<file path="src/rtl/pc_seq_pkg.sv">
// Shared types and defaults for the program-counter sequencer.
package pc_seq_pkg;

  typedef logic [19:0] addr_t;

  typedef enum logic [1:0] {
    BOOT,
    RUN,
    BUBBLE
  } seq_state_t;

  localparam addr_t RESET_VEC_DEF   = 20'h00000;
  localparam addr_t TRAP_VEC_DEF    = 20'hFFFF0;
  localparam int    STACK_DEPTH_DEF = 4;

  // Sequential fetch address; wraps 20'hFFFFF -> 0.
  function automatic addr_t addr_inc(input addr_t a);
    return a + 20'd1;
  endfunction

endpackage

</file>
<file path="src/rtl/pc_sequencer_if.sv">
// Decode / return-stack / fetch bundle of the PC sequencer.
// master: decode and stack side; slave: the sequencer.
interface pc_sequencer_if;
  import pc_seq_pkg::*;

  logic       stall;
  logic       ins_vld;
  logic       jmp;
  logic       cond;
  logic       call;
  logic       ret;
  addr_t      tgt;
  addr_t      stk_do;
  addr_t      pc;
  addr_t      stk_di;
  logic       stk_ena;
  logic       stk_rts;
  logic       flush;
  logic [2:0] depth;
  logic       fault;

  modport master (
    output stall, ins_vld, jmp, cond, call, ret, tgt, stk_do,
    input  pc, stk_di, stk_ena, stk_rts, flush, depth, fault
  );

  modport slave (
    input  stall, ins_vld, jmp, cond, call, ret, tgt, stk_do,
    output pc, stk_di, stk_ena, stk_rts, flush, depth, fault
  );

endinterface

</file>
<file path="src/rtl/pc_seq_depth.sv">
// Return-stack occupancy counter, saturating at 0 and MAX.
module pc_seq_depth #(
  parameter int MAX = 4
) (
  input  logic       clk2,
  input  logic       rst,
  input  logic       inc,
  input  logic       dec,
  output logic [2:0] depth,
  output logic       full,
  output logic       empty
);

  assign full  = (depth == 3'(MAX));
  assign empty = (depth == 3'd0);

  // Count pushes up and pops down; never step past either bound.
  always_ff @(posedge clk2) begin
    if (rst) begin
      depth <= 3'd0;
    end else if (inc && !dec && !full) begin
      depth <= depth + 3'd1;
    end else if (dec && !inc && !empty) begin
      depth <= depth - 3'd1;
    end
  end

endmodule

</file>
<file path="src/rtl/pc_sequencer.sv">
// Program-counter sequencer: fetch address, JMP/CALL/RET resolution,
// return-stack strobes and fault detection.
// Build option PC_SEQ_TRAP_EN: stack faults redirect fetch to TRAP_VEC.
//
// state  | meaning
// BOOT   | first cycle after reset, fetch slot flushed
// RUN    | normal fetch, decode inputs accepted
// BUBBLE | slot after a taken transfer, fetched word discarded
module pc_sequencer
  import pc_seq_pkg::*;
#(
  parameter addr_t RESET_VEC   = RESET_VEC_DEF,
`ifdef PC_SEQ_TRAP_EN
  parameter addr_t TRAP_VEC    = TRAP_VEC_DEF,
`endif
  parameter int    STACK_DEPTH = STACK_DEPTH_DEF
) (
  input  logic           clk2,
  input  logic           rst,
  pc_sequencer_if.slave  bus
);

  seq_state_t state_q, state_nxt;
  addr_t      pc_q, pc_nxt;
  addr_t      pc_dec_q, pc_dec_nxt;
  logic       flush_q;
  logic       fault_q, fault_set;
  logic       stk_ena, stk_rts;
  logic       inc, dec, full, empty;
  logic [2:0] depth;

  pc_seq_depth #(.MAX(STACK_DEPTH)) u_depth (
    .clk2  (clk2),
    .rst   (rst),
    .inc   (inc),
    .dec   (dec),
    .depth (depth),
    .full  (full),
    .empty (empty)
  );

  // Next-state, next-PC and stack strobes; a taken transfer leaves
  // pc_dec alone so the decode address catches up during BUBBLE.
  always_comb begin
    state_nxt  = state_q;
    pc_nxt     = pc_q;
    pc_dec_nxt = pc_dec_q;
    stk_ena    = 1'b0;
    stk_rts    = 1'b0;
    inc        = 1'b0;
    dec        = 1'b0;
    fault_set  = 1'b0;
    if (!bus.stall) begin
      pc_nxt     = addr_inc(pc_q);
      pc_dec_nxt = pc_q;
      case (state_q)
        BOOT, BUBBLE: state_nxt = RUN;
        RUN: begin
          if (bus.ins_vld) begin
            if (bus.ret) begin
              if (!empty) begin
                stk_rts    = 1'b1;
                dec        = 1'b1;
                pc_nxt     = bus.stk_do;
                pc_dec_nxt = pc_dec_q;
                state_nxt  = BUBBLE;
              end else begin
                fault_set = 1'b1;
`ifdef PC_SEQ_TRAP_EN
                pc_nxt     = TRAP_VEC;
                pc_dec_nxt = pc_dec_q;
                state_nxt  = BUBBLE;
`endif
              end
            end else if (bus.call) begin
              pc_nxt     = bus.tgt;
              pc_dec_nxt = pc_dec_q;
              state_nxt  = BUBBLE;
              if (!full) begin
                stk_ena = 1'b1;
                inc     = 1'b1;
              end else begin
                fault_set = 1'b1;
`ifdef PC_SEQ_TRAP_EN
                pc_nxt = TRAP_VEC;
`endif
              end
            end else if (bus.jmp && bus.cond) begin
              pc_nxt     = bus.tgt;
              pc_dec_nxt = pc_dec_q;
              state_nxt  = BUBBLE;
            end
          end
        end
        default: state_nxt = BOOT;
      endcase
    end
    // A reset cycle must not disturb the stack.
    if (rst) begin
      stk_ena = 1'b0;
      stk_rts = 1'b0;
      inc     = 1'b0;
      dec     = 1'b0;
    end
  end

  // State, PC pair, registered flush and sticky fault.
  always_ff @(posedge clk2) begin
    if (rst) begin
      state_q  <= BOOT;
      pc_q     <= RESET_VEC;
      pc_dec_q <= RESET_VEC;
      flush_q  <= 1'b1;
      fault_q  <= 1'b0;
    end else begin
      state_q  <= state_nxt;
      pc_q     <= pc_nxt;
      pc_dec_q <= pc_dec_nxt;
      if (!bus.stall) begin
        flush_q <= (state_nxt != RUN);
      end
      fault_q <= fault_q | fault_set;
    end
  end

  assign bus.pc      = pc_q;
  assign bus.stk_di  = addr_inc(pc_dec_q);
  assign bus.stk_ena = stk_ena;
  assign bus.stk_rts = stk_rts;
  assign bus.flush   = flush_q;
  assign bus.depth   = depth;
  assign bus.fault   = fault_q;

endmodule

</file>
<file path="src/flat_wrapper.sv">
// flat-port wrapper written by rule: the top's interface ports become plain ports
module pc_sequencer_flat import pc_seq_pkg::*;
#(
  parameter addr_t RESET_VEC   = RESET_VEC_DEF,

  parameter int    STACK_DEPTH = STACK_DEPTH_DEF
)
  (clk2, rst, bus_stall, bus_ins_vld, bus_jmp, bus_cond, bus_call, bus_ret, bus_tgt, bus_stk_do, bus_pc, bus_stk_di, bus_stk_ena, bus_stk_rts, bus_flush, bus_depth, bus_fault);
  pc_sequencer_if bus_i ();
  input  logic clk2;
  input  logic rst;
  input wire logic [$bits(bus_i.stall)-1:0] bus_stall;
  input wire logic [$bits(bus_i.ins_vld)-1:0] bus_ins_vld;
  input wire logic [$bits(bus_i.jmp)-1:0] bus_jmp;
  input wire logic [$bits(bus_i.cond)-1:0] bus_cond;
  input wire logic [$bits(bus_i.call)-1:0] bus_call;
  input wire logic [$bits(bus_i.ret)-1:0] bus_ret;
  input wire logic [$bits(bus_i.tgt)-1:0] bus_tgt;
  input wire logic [$bits(bus_i.stk_do)-1:0] bus_stk_do;
  output wire logic [$bits(bus_i.pc)-1:0] bus_pc;
  output wire logic [$bits(bus_i.stk_di)-1:0] bus_stk_di;
  output wire logic [$bits(bus_i.stk_ena)-1:0] bus_stk_ena;
  output wire logic [$bits(bus_i.stk_rts)-1:0] bus_stk_rts;
  output wire logic [$bits(bus_i.flush)-1:0] bus_flush;
  output wire logic [$bits(bus_i.depth)-1:0] bus_depth;
  output wire logic [$bits(bus_i.fault)-1:0] bus_fault;
  assign bus_i.stall = bus_stall;
  assign bus_i.ins_vld = bus_ins_vld;
  assign bus_i.jmp = bus_jmp;
  assign bus_i.cond = bus_cond;
  assign bus_i.call = bus_call;
  assign bus_i.ret = bus_ret;
  assign bus_i.tgt = bus_tgt;
  assign bus_i.stk_do = bus_stk_do;
  assign bus_pc = bus_i.pc;
  assign bus_stk_di = bus_i.stk_di;
  assign bus_stk_ena = bus_i.stk_ena;
  assign bus_stk_rts = bus_i.stk_rts;
  assign bus_flush = bus_i.flush;
  assign bus_depth = bus_i.depth;
  assign bus_fault = bus_i.fault;
  pc_sequencer #(.RESET_VEC(RESET_VEC), .STACK_DEPTH(STACK_DEPTH)) u_core (.clk2(clk2), .rst(rst), .bus(bus_i));
endmodule
</file>
<file path="config.mk">
export PLATFORM = asap7
export DESIGN_NAME = pc_sequencer_flat
export DESIGN_NICKNAME = d
export VERILOG_FILES = /design/src/rtl/pc_seq_pkg.sv /design/src/rtl/pc_sequencer_if.sv /design/src/rtl/pc_seq_depth.sv /design/src/rtl/pc_sequencer.sv /design/src/flat_wrapper.sv
export SDC_FILE = /design/constraint.sdc
export NUM_CORES = 1
export LEC_CHECK = 0
export BUFFER_PORTS_ARGS = -buffer_cell BUFx4_ASAP7_75t_R
export CAP_MARGIN = 20
export CORE_ASPECT_RATIO = 0.7
export CORE_MARGIN = 1
export CORE_UTILIZATION = 30
export CORNER = TC
export DETAILED_ROUTE_END_ITERATION = 10
export GPL_TIMING_DRIVEN = 0
export SLEW_MARGIN = 20
export SYNTH_ARGS = -nofsm -noshare
export SYNTH_HDL_FRONTEND = slang
export SYNTH_SLANG_ARGS = --single-unit
export TNS_END_PERCENT = 10
</file>
<file path="constraint.sdc">
# times in ps, capacitances in fF
create_clock -name clk2 -period 460 [get_ports clk2]
set_input_delay 23 -clock clk2 [delete_from_list [all_inputs] [get_ports clk2]]
set_output_delay 23 -clock clk2 [all_outputs]
set_load 0.5 [all_outputs]
</file>
Word level (Yosys, flattened, before mapping)
Index checks and enable logic that the tools add are counted.
{"block": "word_totals", "register_bits": 47, "inputBits": 48, "out_inout_bits": 47, "wordCells": 74}
{"block": "classes", "add_sub_neg": 4, "eq_ne": 7, "muxes": 41, "bitwise": 2, "n_reduce_logical": 14}
{"cell": "$mux 20", "n": 12}
{"cell": "$add 20x1->20 const B", "n": 2}
{"cell": "$mux 1", "n": 20}
{"cell": "$mux 2", "n": 6}
{"cell": "$ne 4x4->1 const B", "n": 2}
{"cell": "$mux 3", "n": 2}
{"cell": "$logic_and 1x1->1", "n": 5}
{"cell": "$logic_not 1->1", "n": 4}
{"cell": "$ne 4x3->1 const B", "n": 1}
{"cell": "$pmux 2 s2", "n": 1}
{"cell": "$reduce_and 4->1", "n": 1}
{"cell": "$add 3x1->3 const B", "n": 1}
{"cell": "$eq 3x3->1 const B", "n": 1}
{"cell": "$logic_not 3->1", "n": 1}
{"cell": "$sub 3x1->3 const B", "n": 1}
{"cell": "$eq 2x1->1 const B", "n": 1}
{"cell": "$eq 2x2->1 const B", "n": 1}
{"cell": "$logic_not 2->1", "n": 1}
{"cell": "$ne 2x1->1 const B", "n": 1}
{"cell": "$reduce_bool 2->1", "n": 1}
{"cell": "$reduce_or 2->1", "n": 1}
{"cell": "$not 1->1", "n": 1}
{"cell": "$or 1x1->1", "n": 1}

Depth between registers and ports, before layout
Gate-level depths: netlist of run 1.
{"block": "depth", "ltp_word": 13, "ltp_mapped": 8, "ltp_nobuf": 5}

By module
Synthesis of run 1 repeated with hierarchy kept, for this count alone.
{"block": "hier_totals", "hier_cells": 343, "hier_area_um2": 43.361}
{"module": "pc_sequencer", "instances": 1, "cells_per_inst": 315, "area_per_inst_um2": 40.124, "seq_area_each_um2": 12.830}
{"module": "pc_seq_depth", "instances": 1, "cells_per_inst": 28, "area_per_inst_um2": 3.237, "seq_area_each_um2": 0.875}

Least setup slack after synthesis of run 1
No wires, ideal clock.
{"block": "synth_path", "path_kind": "flip-flop to output port", "startpoint": "register u_core.pc_dec_q[0]", "endpoint": "output port bus_stk_di[19]", "t_arrival_ps": 318.6, "required_time_ps": 437.0, "slack_ps": 118.4, "path_stages_with_launch": 6, "n_path_buf": 0, "cell_sequence": "DFFHQNx1 > OR4x1 > OR4x1 > OR5x1 > OR4x1 > XOR2x2"}
{"block": "synth_via", "elab_chain_len": 1}
{"element": "start, declared", "line": "pc_sequencer.sv:25", "source": "addr_t pc_dec_q, pc_dec_nxt;"}
{"element": "start signal, assigned", "line": "pc_sequencer.sv:118", "source": "pc_dec_q <= pc_dec_nxt;"}
{"element": "$add 20x1->20", "line": "pc_seq_pkg.sv:18", "source": "return a + 20'd1;"}
{"element": "end, declared", "line": "flat_wrapper.sv:21", "source": "output wire logic [$bits(bus_i.stk_di)-1:0] bus_stk_di;"}
No other way between the ends.

Worst setup path after layout of run 1
{"block": "layout_path", "startpoint": "register u_core.pc_dec_q[1]", "endpoint": "output port bus_stk_di[19]"}
Same word-level chain as after synthesis.

==> impl_results.md, run 1 <==
* Status: finished clean
* Dpl ws at 73.05 ps
* Prevailing post-synth register cell: DFFHQNx1
* Internal power at 0.0002070 W
* Leakage at 54.28 nW
* Min Hold Slack at roughly 10 ps
* Total CTS buffers at 5
* Top post-synthesis cells by area: DFFHQNx1, OA211x2, NAND2x1, XOR2x2, AO32x1
* GRT M4 Usage at roughly 2.9%
* Synth cell count leaders: DFFHQNx1, INVx1, OA211x2
* Critical setup path kind: reg2out
* Final period utilization at 96.64%
* Max Fclk at 2.250 GHz
* Core area at 137.0 um2
* Slew Limit Fails at 0
* TritonCTS Sinks at between 40 and 50
* CP cell instances: OR4x2 > OR4x1 > OR5x1 > OR4x1 > XOR2x2 > BUFx4
* Placer Congestion at between 0.5 and 0.6
* Starting Density at a little under a third
* Nature of the critical path endpoint: primary output
* Syn Inst Count at approximately 330
* Mean post-synth cell area at 0.1259 um2
* Largest net degree at the start of global routing at 16
* Fill cells at 684
* Yosys reg bits at between 40 and 50
* Crit-path max FO at 6
* H-tree Lvls at 2
* Setup crit start: u_core.pc_dec_q[1]
* Area of the die at 192.2 um2
* Row count at 36
* Final count of hold timing violations at 0
* M3 usage at between 10% and 20%
* Syn nets at roughly 380
* Max-Cap Viols at 0
* Die Span Y at 11.90 um
* NetSw at 0.00007356 W
* Number of diodes at 0
* Clock share of power at 30.6%
* Vias in the first global route at 3474
* Global-route wire length before repair at 1809 um
* IO Pins at 95
* Slew @ Worst Pin at roughly 86 ps
* Min-delay src: bus_tgt[1]
* Hpwl dp at 935.9 um
* Reg-to-Reg Start: u_core.u_depth.depth[1]
* Worst Skew at 3.690 ps
* Synth top area share at around 33%
* Share of post-route cells with drive strength above 1 at 49.89%
* Worst-path clk slew at 29 ps
* Maximum vdd drop at 1893 uV
* Worst Path Arrival at 422 ps
* Switching Fraction at 26.21%
* Final setup viols at 0
* Post-DR vias/cell at around 7.4
* CP max-delay cell: DFFHQNx1
* Grt ovf at 0
* Class of the worst hold path: in2reg
* Area growth, synth to finish at 30.94%
* Routed wire per std cell at roughly 2.3 um
* RSZ-0062 raised after global routing: no
* Register area at 13.72 um2
* Comb pwr share at 21.4%
* Buffers plus inverters on the worst setup path at 1
* Minimum clock period at 444.5 ps
* DRC viols at 0
* Skew-Pair Late Insertion Delay at 59 ps
* Drt first-iter violations at 85
* TritonCTS clock tree: built
* CTS Buffer Depth at 2
* CP startpoint kind: flip-flop
* Detail Route Antenna Nets at 0
* CP delay by family, top: simple AND/OR/NAND/NOR gates
* Area leader, netlist: DFFHQNx1
* Multi-input logic area at 25.24 um2
* Top-count cell post-synth: DFFHQNx1
* Global route hottest layer: M2
* Layout net count at 486
* Post-synth cell types at 29
* Mapped cell area at 42.03 um2
* Setup WS post-layout at 15.48 ps
* Post-synthesis sequential area ratio at ~33%
* First-pass DRT Iterations at 4
* Flop pwr share at 48.0%
* CP max stage delay at 74 ps
* Synth Warn # at 1
* Via count at 3784
* Setup_tns at 0 ps
* Final Core Density at 40.18%
* Slew margin rel. at 73.23%
* Worst path most repeated cell: OR4x1
* IO Port Bufs at 92
* Async SR Flop Fraction at 0%
* Critical Path RT at 437 ps
* Die W at between 15 and 20 um
* Grt M2 use at between 10% and 20%
* Post-Route WL at 1193 um
* Pwr/cell area at roughly 5100 nW/um2
* Overall routing resource usage at under 10%
* Root buf cell: BUFx4
final timing paths:
path	end	slack (ps)	cells after the start
max	bus_stk_di[19]	15	6
max reg2reg	u_core.u_depth.depth[2]	126	7
min reg2reg	u_core.bus.fault	68	2
min	u_core.bus.pc[1]	10	3
power groups by stage:
stage               logic [W]  clock network [W]  registers [W]
global route        0.0000629          0.0000899       0.000135
floorplan           0.0000329                  0       0.000139
finish              0.0000600          0.0000859       0.000135
global placement    0.0000585                  0       0.000140
detailed placement  0.0000588                  0       0.000140
CTS                 0.0000595          0.0000864       0.000135
per-stage QoR:
stage,instance area [um2],cells,power [W]
finish,55.04,511,0.0002806
global route,55.04,511,0.0002881
CTS,54.84,509,0.0002809
detailed placement,53.52,498,0.0001989
global placement,53.52,498,0.0001985
floorplan,42.03,334,0.0001719
state kept, by name, summed over array words and instances (netlist names):
register              flops
u_core.bus.flush          1
u_core.bus.pc            20
u_core.pc_dec_q          20
u_core.bus.fault          1
u_core.state_q            2
u_core.u_depth.depth      3
layout by cell type, fill, tap and decap left out, types with 3 or more instances in the layout:
cell type,instances
AND2x2,14
AND3x1,5
AND4x1,4
AND5x1,3
AO21x1,15
AO221x1,7
AO222x2,4
AO22x1,4
AO32x1,17
AOI21x1,4
BUFx2,24
BUFx3,3
BUFx4,97
DFFHQNx1,46
INVx1,34
NAND2x1,29
NOR2x1,8
OA211x2,30
OA21x2,16
OAI21x1,11
OR2x2,8
OR3x1,17
OR4x1,7
OR5x1,4
XNOR2x2,4
XOR2x2,13
layer usage:
layer | wire, um | part of all wire [%]
M2 | 515 | 43
M3 | 488 | 41
M4 | 142 | 12
M5 | 46 | 3.9
M6 | 0 | 0
M7 | 0 | 0
area by class of cell:
type,count,area share [%]
clock inverter,2,0.2649
buffer,22,2.940
sequential,47,24.93
clock buffer,6,1.722
tap,72,3.815
multi-input combinational,231,45.85
timing repair buffer,97,17.77
inverter,34,2.702
logic make-up (layout without fill, tap and decap cells):
kind of cell	count (synthesis)	after routing	synth area share [%]
AOI/OAI and AO/OA	113	113	31.43
xor gates and xnor gates	17	17	6.486
buffers and inverters	56	161	7.388
DFF	47	47	32.60
and+or+nand+nor	101	101	22.10
repair_timing:
item | in CTS | in global routing
hold buffers | 3 | 0
setup endpoints to repair | 0 | 2
resized for setup | 0 | 2
endpoints found under the hold margin | 4 | 0
setup buffers | 0 | 2
tightest hold or removal path, stage by stage:
cell and delay [ps]:
BUFx4 22, AO221x1 23, AO32x1 18
Note: power is estimated with default switching activity, not from simulation.
==> inputs of run 2 (changes only) <==
==> constraint.sdc (replaced) <==
# times in ps, capacitances in fF
create_clock -name clk2 -period 460 [get_ports clk2]
set_input_delay 0 -clock clk2 [delete_from_list [all_inputs] [get_ports clk2]]
set_output_delay 0 -clock clk2 [all_outputs]
set_load 0.5 [all_outputs]
==> impl_results.md, run 2 (synthesized netlist as in run 1, its figures left out) <==
* Register area at 13.71 um2 (-0.11%)
* Global-route wire length before repair at 1825 um (+0.88%)
* Setup WS post-layout at 29.85 ps (+14.38 ps)
* Die Span Y at 11.90 um (unchanged)
* Area of the die at 192.2 um2 (unchanged)
* Class of the worst hold path: in2reg
* Detail Route Antenna Nets at 0 (unchanged)
* Starting Density at 30.68% (unchanged)
* IO Pins at 95 (unchanged)
* Final setup viols at 0 (unchanged)
* Fill cells at 690 (+0.88%)
* Die W at 16.15 um (unchanged)
* First-pass DRT Iterations at 4 (unchanged)
* Slew @ Worst Pin at 86.21 ps (+0.5348 ps)
* Max-Cap Viols at 0 (unchanged)
* Worst Skew at 4.070 ps (+0.3802 ps)
* Maximum vdd drop at 1897 uV (+0.21%)
* Worst Path Arrival at 430 ps (+9 ps)
* H-tree Lvls at 2 (unchanged)
* DRC viols at 0 (unchanged)
* Largest net degree at the start of global routing at 16 (unchanged)
* Share of post-route cells with drive strength above 1 at 50.88% (+1.0 points)
* Area growth, synth to finish at 33.06%
* Total CTS buffers at 5 (unchanged)
* Minimum clock period at 430.1 ps (-14.38 ps)
* Status: finished clean
* RSZ-0062 raised after global routing: no
* Final Core Density at 40.83% (+0.65 points)
* TritonCTS Sinks at 47 (unchanged)
* Worst reg-to-reg setup slack at 112 ps (-13 ps)
* Max Fclk at 2.325 GHz (+3.3%)
* Post-DR vias/cell at 7.368 (-0.50%)
* Final period utilization at 93.51% (-3.1 points)
* Multi-input logic area at 25.22 um2 (about the same)
* Vias in the first global route at 3551 (+2.2%)
* Reg-to-Reg End: u_core.bus.pc[5]
* Post-place instance area at 53.52 um2 (unchanged)
* Post-Route WL at 1203 um (+0.84%)
* Leakage at 55.21 nW (+1.7%)
* Commonest non-fill, non-tap cell in the layout: BUFx4
* Critical setup path kind: reg2out
* Drt first-iter violations at 79 (-7.1%)
* Worst hold stages at 4 (+1)
* Via count at 3861 (+2.0%)
* Core area at 137.0 um2 (unchanged)
* Routed wire per std cell at 2.296 um (-1.7%)
* Slew Limit Fails at 0 (unchanged)
* IO Port Bufs at 92 (unchanged)
* Setup_tns at 0 ps (unchanged)
* Critical Path RT at 460 ps (+23 ps)
* Final count of hold timing violations at 0 (unchanged)
* Root buf cell: BUFx4
* Grt ovf at 0 (unchanged)
* Slew margin rel. at 73.06% (-0.17 points)
* Min-delay src: bus_call
* Nature of the critical path endpoint: primary output
* Layout net count at 499 (+2.7%)
* Reg-to-Reg Start: u_core.u_depth.depth[1]
* Post-CTS setup buffers at 0 (unchanged)
* Placer Congestion at 0.5391 (unchanged)
* Worst reg-to-reg path cell count at 8 (+1)
* Row count at 36 (unchanged)
* Dpl ws at 96.05 ps (+23.00 ps)
* Number of diodes at 0 (unchanged)
* TritonCTS clock tree: built
* Min Hold Slack at 1.204 ps (-9.078 ps)
* CP startpoint kind: flip-flop
* Crit-path max FO at 6 (unchanged)
* Hold EP: u_core.u_depth.depth[0]
* Hpwl dp at 935.9 um (unchanged)
* Most frequent cells in the layout: BUFx4, DFFHQNx1, BUFx2, INVx1, OA211x2
* Skew-Pair Late Insertion Delay at 59 ps (about the same)
* CTS Buffer Depth at 2 (unchanged)
* Final instance area at 55.93 um2 (+1.6%)
* Worst-path clk slew at 29 ps (about the same)
* Pwr/cell area at 5044 nW/um2 (-1.1%)
* Overall routing resource usage at 7.599% (+0.044 points)
run 2: what timing repair did:
action | CTS | global route
hold buffers | 18 | 0
endpoints found under the hold margin | 11 | 0
resized for setup | 0 | 0
run 2: area by class of cell:
type	instances	share of cell area [%]
Timing Repair Buffer	110	19.13
Clock inverter	2	0.2607
Buffer	22	2.894
Multi-Input combinational cell	231	45.10
Sequential cell	47	24.50
Clock buffer	6	1.694
Inverter	34	2.659
Tap cell	72	3.754
run 2: worst max path at each step:
stage | from | endpoint
final | u_core.pc_dec_q[0] | bus_stk_di[19]
after global routing | u_core.pc_dec_q[0] | bus_stk_di[19]
after CTS | u_core.pc_dec_q[0] | bus_stk_di[19]
after detailed placement | u_core.pc_dec_q[0] | bus_stk_di[19]
after global placement | u_core.pc_dec_q[0] | bus_stk_di[19]
after floorplan | u_core.pc_dec_q[0] | bus_stk_di[19]
run 2: critical path: stages, from the launching register on:
cell and delay (ps):
DFFHQNx1 77, OR4x1 66, OR4x1 58, OR5x1 66
OR4x1 44, XOR2x2 35, BUFx4 22
run 2: power breakdown:
part	leakage (nW)	switching, W	internal [W]	total (W)
Sequential	10.5	0.00000774	0.000127	0.000135
Clock	1.47	0.0000428	0.0000432	0.0000860
Combinational	43.3	0.0000235	0.0000376	0.0000611
Total	55.2	0.0000740	0.000208	0.000282
run 2: stage by stage:
step / power (W) / instances
2_1_floorplan: 0.0001719 / 334
3_3_place_gp: 0.0001985 / 498
3_5_place_dp: 0.0001989 / 498
4_1_cts: 0.0002828 / 524
5_1_grt: 0.0002896 / 524
6_report: 0.0002821 / 524
run 2: layer usage:
metal	GRT usage [%]	wire [um]
M3	13.27	500
M2	19.06	516
M5	1.879	44
M7	0	0
M4	2.929	142
M6	0	0
==> inputs of run 3 (changes only) <==
--- a/config.mk
+++ b/config.mk
@@ -13,6 +13,7 @@
 export CORNER = TC
 export DETAILED_ROUTE_END_ITERATION = 10
 export GPL_TIMING_DRIVEN = 0
+export RECOVER_POWER = 100
 export SLEW_MARGIN = 20
 export SYNTH_ARGS = -nofsm -noshare
 export SYNTH_HDL_FRONTEND = slang
==> constraint.sdc (replaced) <==
# times in ps, capacitances in fF
create_clock -name clk2 -period 510 [get_ports clk2]
set_input_delay 0 -clock clk2 [delete_from_list [all_inputs] [get_ports clk2]]
set_output_delay 0 -clock clk2 [all_outputs]
set_load 0.5 [all_outputs]
==> impl_results.md, run 3 (synthesized netlist as in run 1, its figures left out) <==
* Status: finished clean
* Via count at 3849 (-0.31%)
* Critical Path RT at 510 ps (+50 ps)
* Area of the die at 192.2 um2 (unchanged)
* Critical setup path kind: reg2out
* Final count of hold timing violations at 0 (unchanged)
* Core area at 137.0 um2 (unchanged)
* Largest net degree at the start of global routing at 16 (unchanged)
* Detail Route Antenna Nets at 0 (unchanged)
* Slew @ Worst Pin at 85.37 ps (-0.8380 ps)
* TritonCTS clock tree: built
* Comb pwr share at 21.7% (about the same)
* M3 routed WL at 500 um (unchanged)
* M2 WL at 514 um (-0.39%)
* Flop pwr share at 47.9% (about the same)
* Max-Cap Viols at 0 (unchanged)
* Crit-path max FO at 6 (unchanged)
* Post-place instance area at 53.52 um2 (unchanged)
* RSZ-0062 raised after global routing: no
* Starting Density at 30.68% (unchanged)
* Worst reg-to-reg path cell count at 9 (+1)
* CTS Buffer Depth at 2 (unchanged)
* NetSw at 0.00006676 W (-9.8%)
* Class of the worst hold path: in2reg
* Die W at 16.15 um (unchanged)
* Minimum clock period at 430.2 ps
* Worst hold stages at 4 (unchanged)
* Leakage at 55.15 nW (-0.12%)
* IO Port Bufs at 92 (unchanged)
* Final setup viols at 0 (unchanged)
* Root buf cell: BUFx4
* Area growth, synth to finish at 33.02% (about the same)
* Hpwl dp at 935.9 um (unchanged)
* DRC viols at 0 (unchanged)
* Die Span Y at 11.90 um (unchanged)
* Skew-Pair Late Insertion Delay at 59 ps (about the same)
* Routed wire per std cell at 2.296 um (unchanged)
* Drt first-iter violations at 79 (unchanged)
* Clock share of power at 30.5% (about the same)
* Min Hold Slack at 1.199 ps (-0.004260 ps)
* Slew margin rel. at 73.32% (+0.26 points)
* Row count at 36 (unchanged)
* Grt ovf at 0 (unchanged)
* Worst Skew at 4.082 ps (+0.01234 ps)
* IO Pins at 95 (unchanged)
* Nature of the critical path endpoint: primary output
* Final period utilization at approximately 84%
* Worst Path Arrival at 430 ps (about the same)
* Total CTS buffers at 5 (unchanged)
* H-tree Lvls at 2 (unchanged)
* Share of post-route cells with drive strength above 1 at 50.88% (unchanged)
* Post-DR vias/cell at 7.345 (-0.31%)
* Post-CTS setup buffers at 0 (unchanged)
* Final instance area at 55.91 um2 (about the same)
* Placer Congestion at 0.5391 (unchanged)
* Switching Fraction at 26.24% (about the same)
* Internal power at 0.0001876 W (-9.8%)
* Commonest non-fill, non-tap cell in the layout: BUFx4
* Number of diodes at 0 (unchanged)
* Global-route wire length before repair at 1825 um (unchanged)
* Setup WS post-layout at 79.85 ps (+49.99 ps)
* First-pass DRT Iterations at 4 (unchanged)
* Post-Route WL at 1203 um (unchanged)
* Pwr/cell area at 4550 nW/um2 (-9.8%)
* Post-CTS resize count at 0 (unchanged)
* Overall routing resource usage at 7.599% (unchanged)
* Top Layer Used: M5
* Maximum vdd drop at 1711 uV (-9.8%)
* Most frequent cells in the layout: BUFx4, DFFHQNx1, BUFx2, INVx1, OA211x2
* WL M4 at 143 um (+0.70%)
* Worst-path clk slew at 29 ps (about the same)
* Slew Limit Fails at 0 (unchanged)
* Vias in the first global route at 3551 (unchanged)
* Setup_tns at 0 ps (unchanged)
* CP startpoint kind: flip-flop
* Dpl ws at 146.1 ps (+50.00 ps)
* Layout net count at 499 (unchanged)
* Max Fclk at between 2 and 2.5 GHz
* TritonCTS Sinks at 47 (unchanged)
## run 3: layout make-up
cell class | count | area, um2
multi-input cells | 231 | 25.22
plain buffers | 22 | 1.604
inverters | 34 | 1.487
clock buffers | 6 | 0.9477
fillers | 688 | 81.08
well taps | 72 | 2.100
clock inverters | 2 | 0.1458
flip-flops and latches | 47 | 13.71
repair buffers | 110 | 10.70
## run 3: worst max-delay path, stage by stage (launching register included)
cell and delay (ps):
DFFHQNx1 77, OR4x1 66, OR4x1 58, OR5x1 66
OR4x1 44, XOR2x2 35, BUFx4 22
## run 3: power groups by stage
stage / sequential [W] / combinational, W / clock, W
floorplan: 0.000125 / 0.0000297 / 0
global placement: 0.000126 / 0.0000527 / 0
detailed placement: 0.000126 / 0.0000530 / 0
CTS: 0.000122 / 0.0000554 / 0.0000779
global route: 0.000122 / 0.0000578 / 0.0000811
finish: 0.000122 / 0.0000551 / 0.0000775
## run 3: metal layers
metal	track usage, %	vias up
M2	19.06	2037
M3	13.27	301
M7	0	-
M1	-	1461
M4	2.929	50
M6	0	0
M5	1.879	0
## run 3: path summary, 6_finish.rpt
kind                                start                 endpoint  slack (ps)
setup reg to reg  u_core.u_depth.depth[0]         u_core.bus.pc[5]         157
setup / recovery       u_core.pc_dec_q[0]           bus_stk_di[19]          80
hold reg to reg          u_core.bus.fault         u_core.bus.fault          68
hold / removal                   bus_call  u_core.u_depth.depth[0]           1
## run 3: repair_timing
item,CTS,global route
setup endpoints to repair,0,0
hold endpoints to repair,11,0
hold buffers,18,0
## run 3: metrics by stage
step                      utilization, %  instances  power [W]
after floorplan                        -        334  0.0001551
after global placement             39.07        498  0.0001790
after detailed placement           39.07        498  0.0001794
after CTS                          40.83        524  0.0002551
after global routing               40.82        524  0.0002612
final                              40.82        524  0.0002544
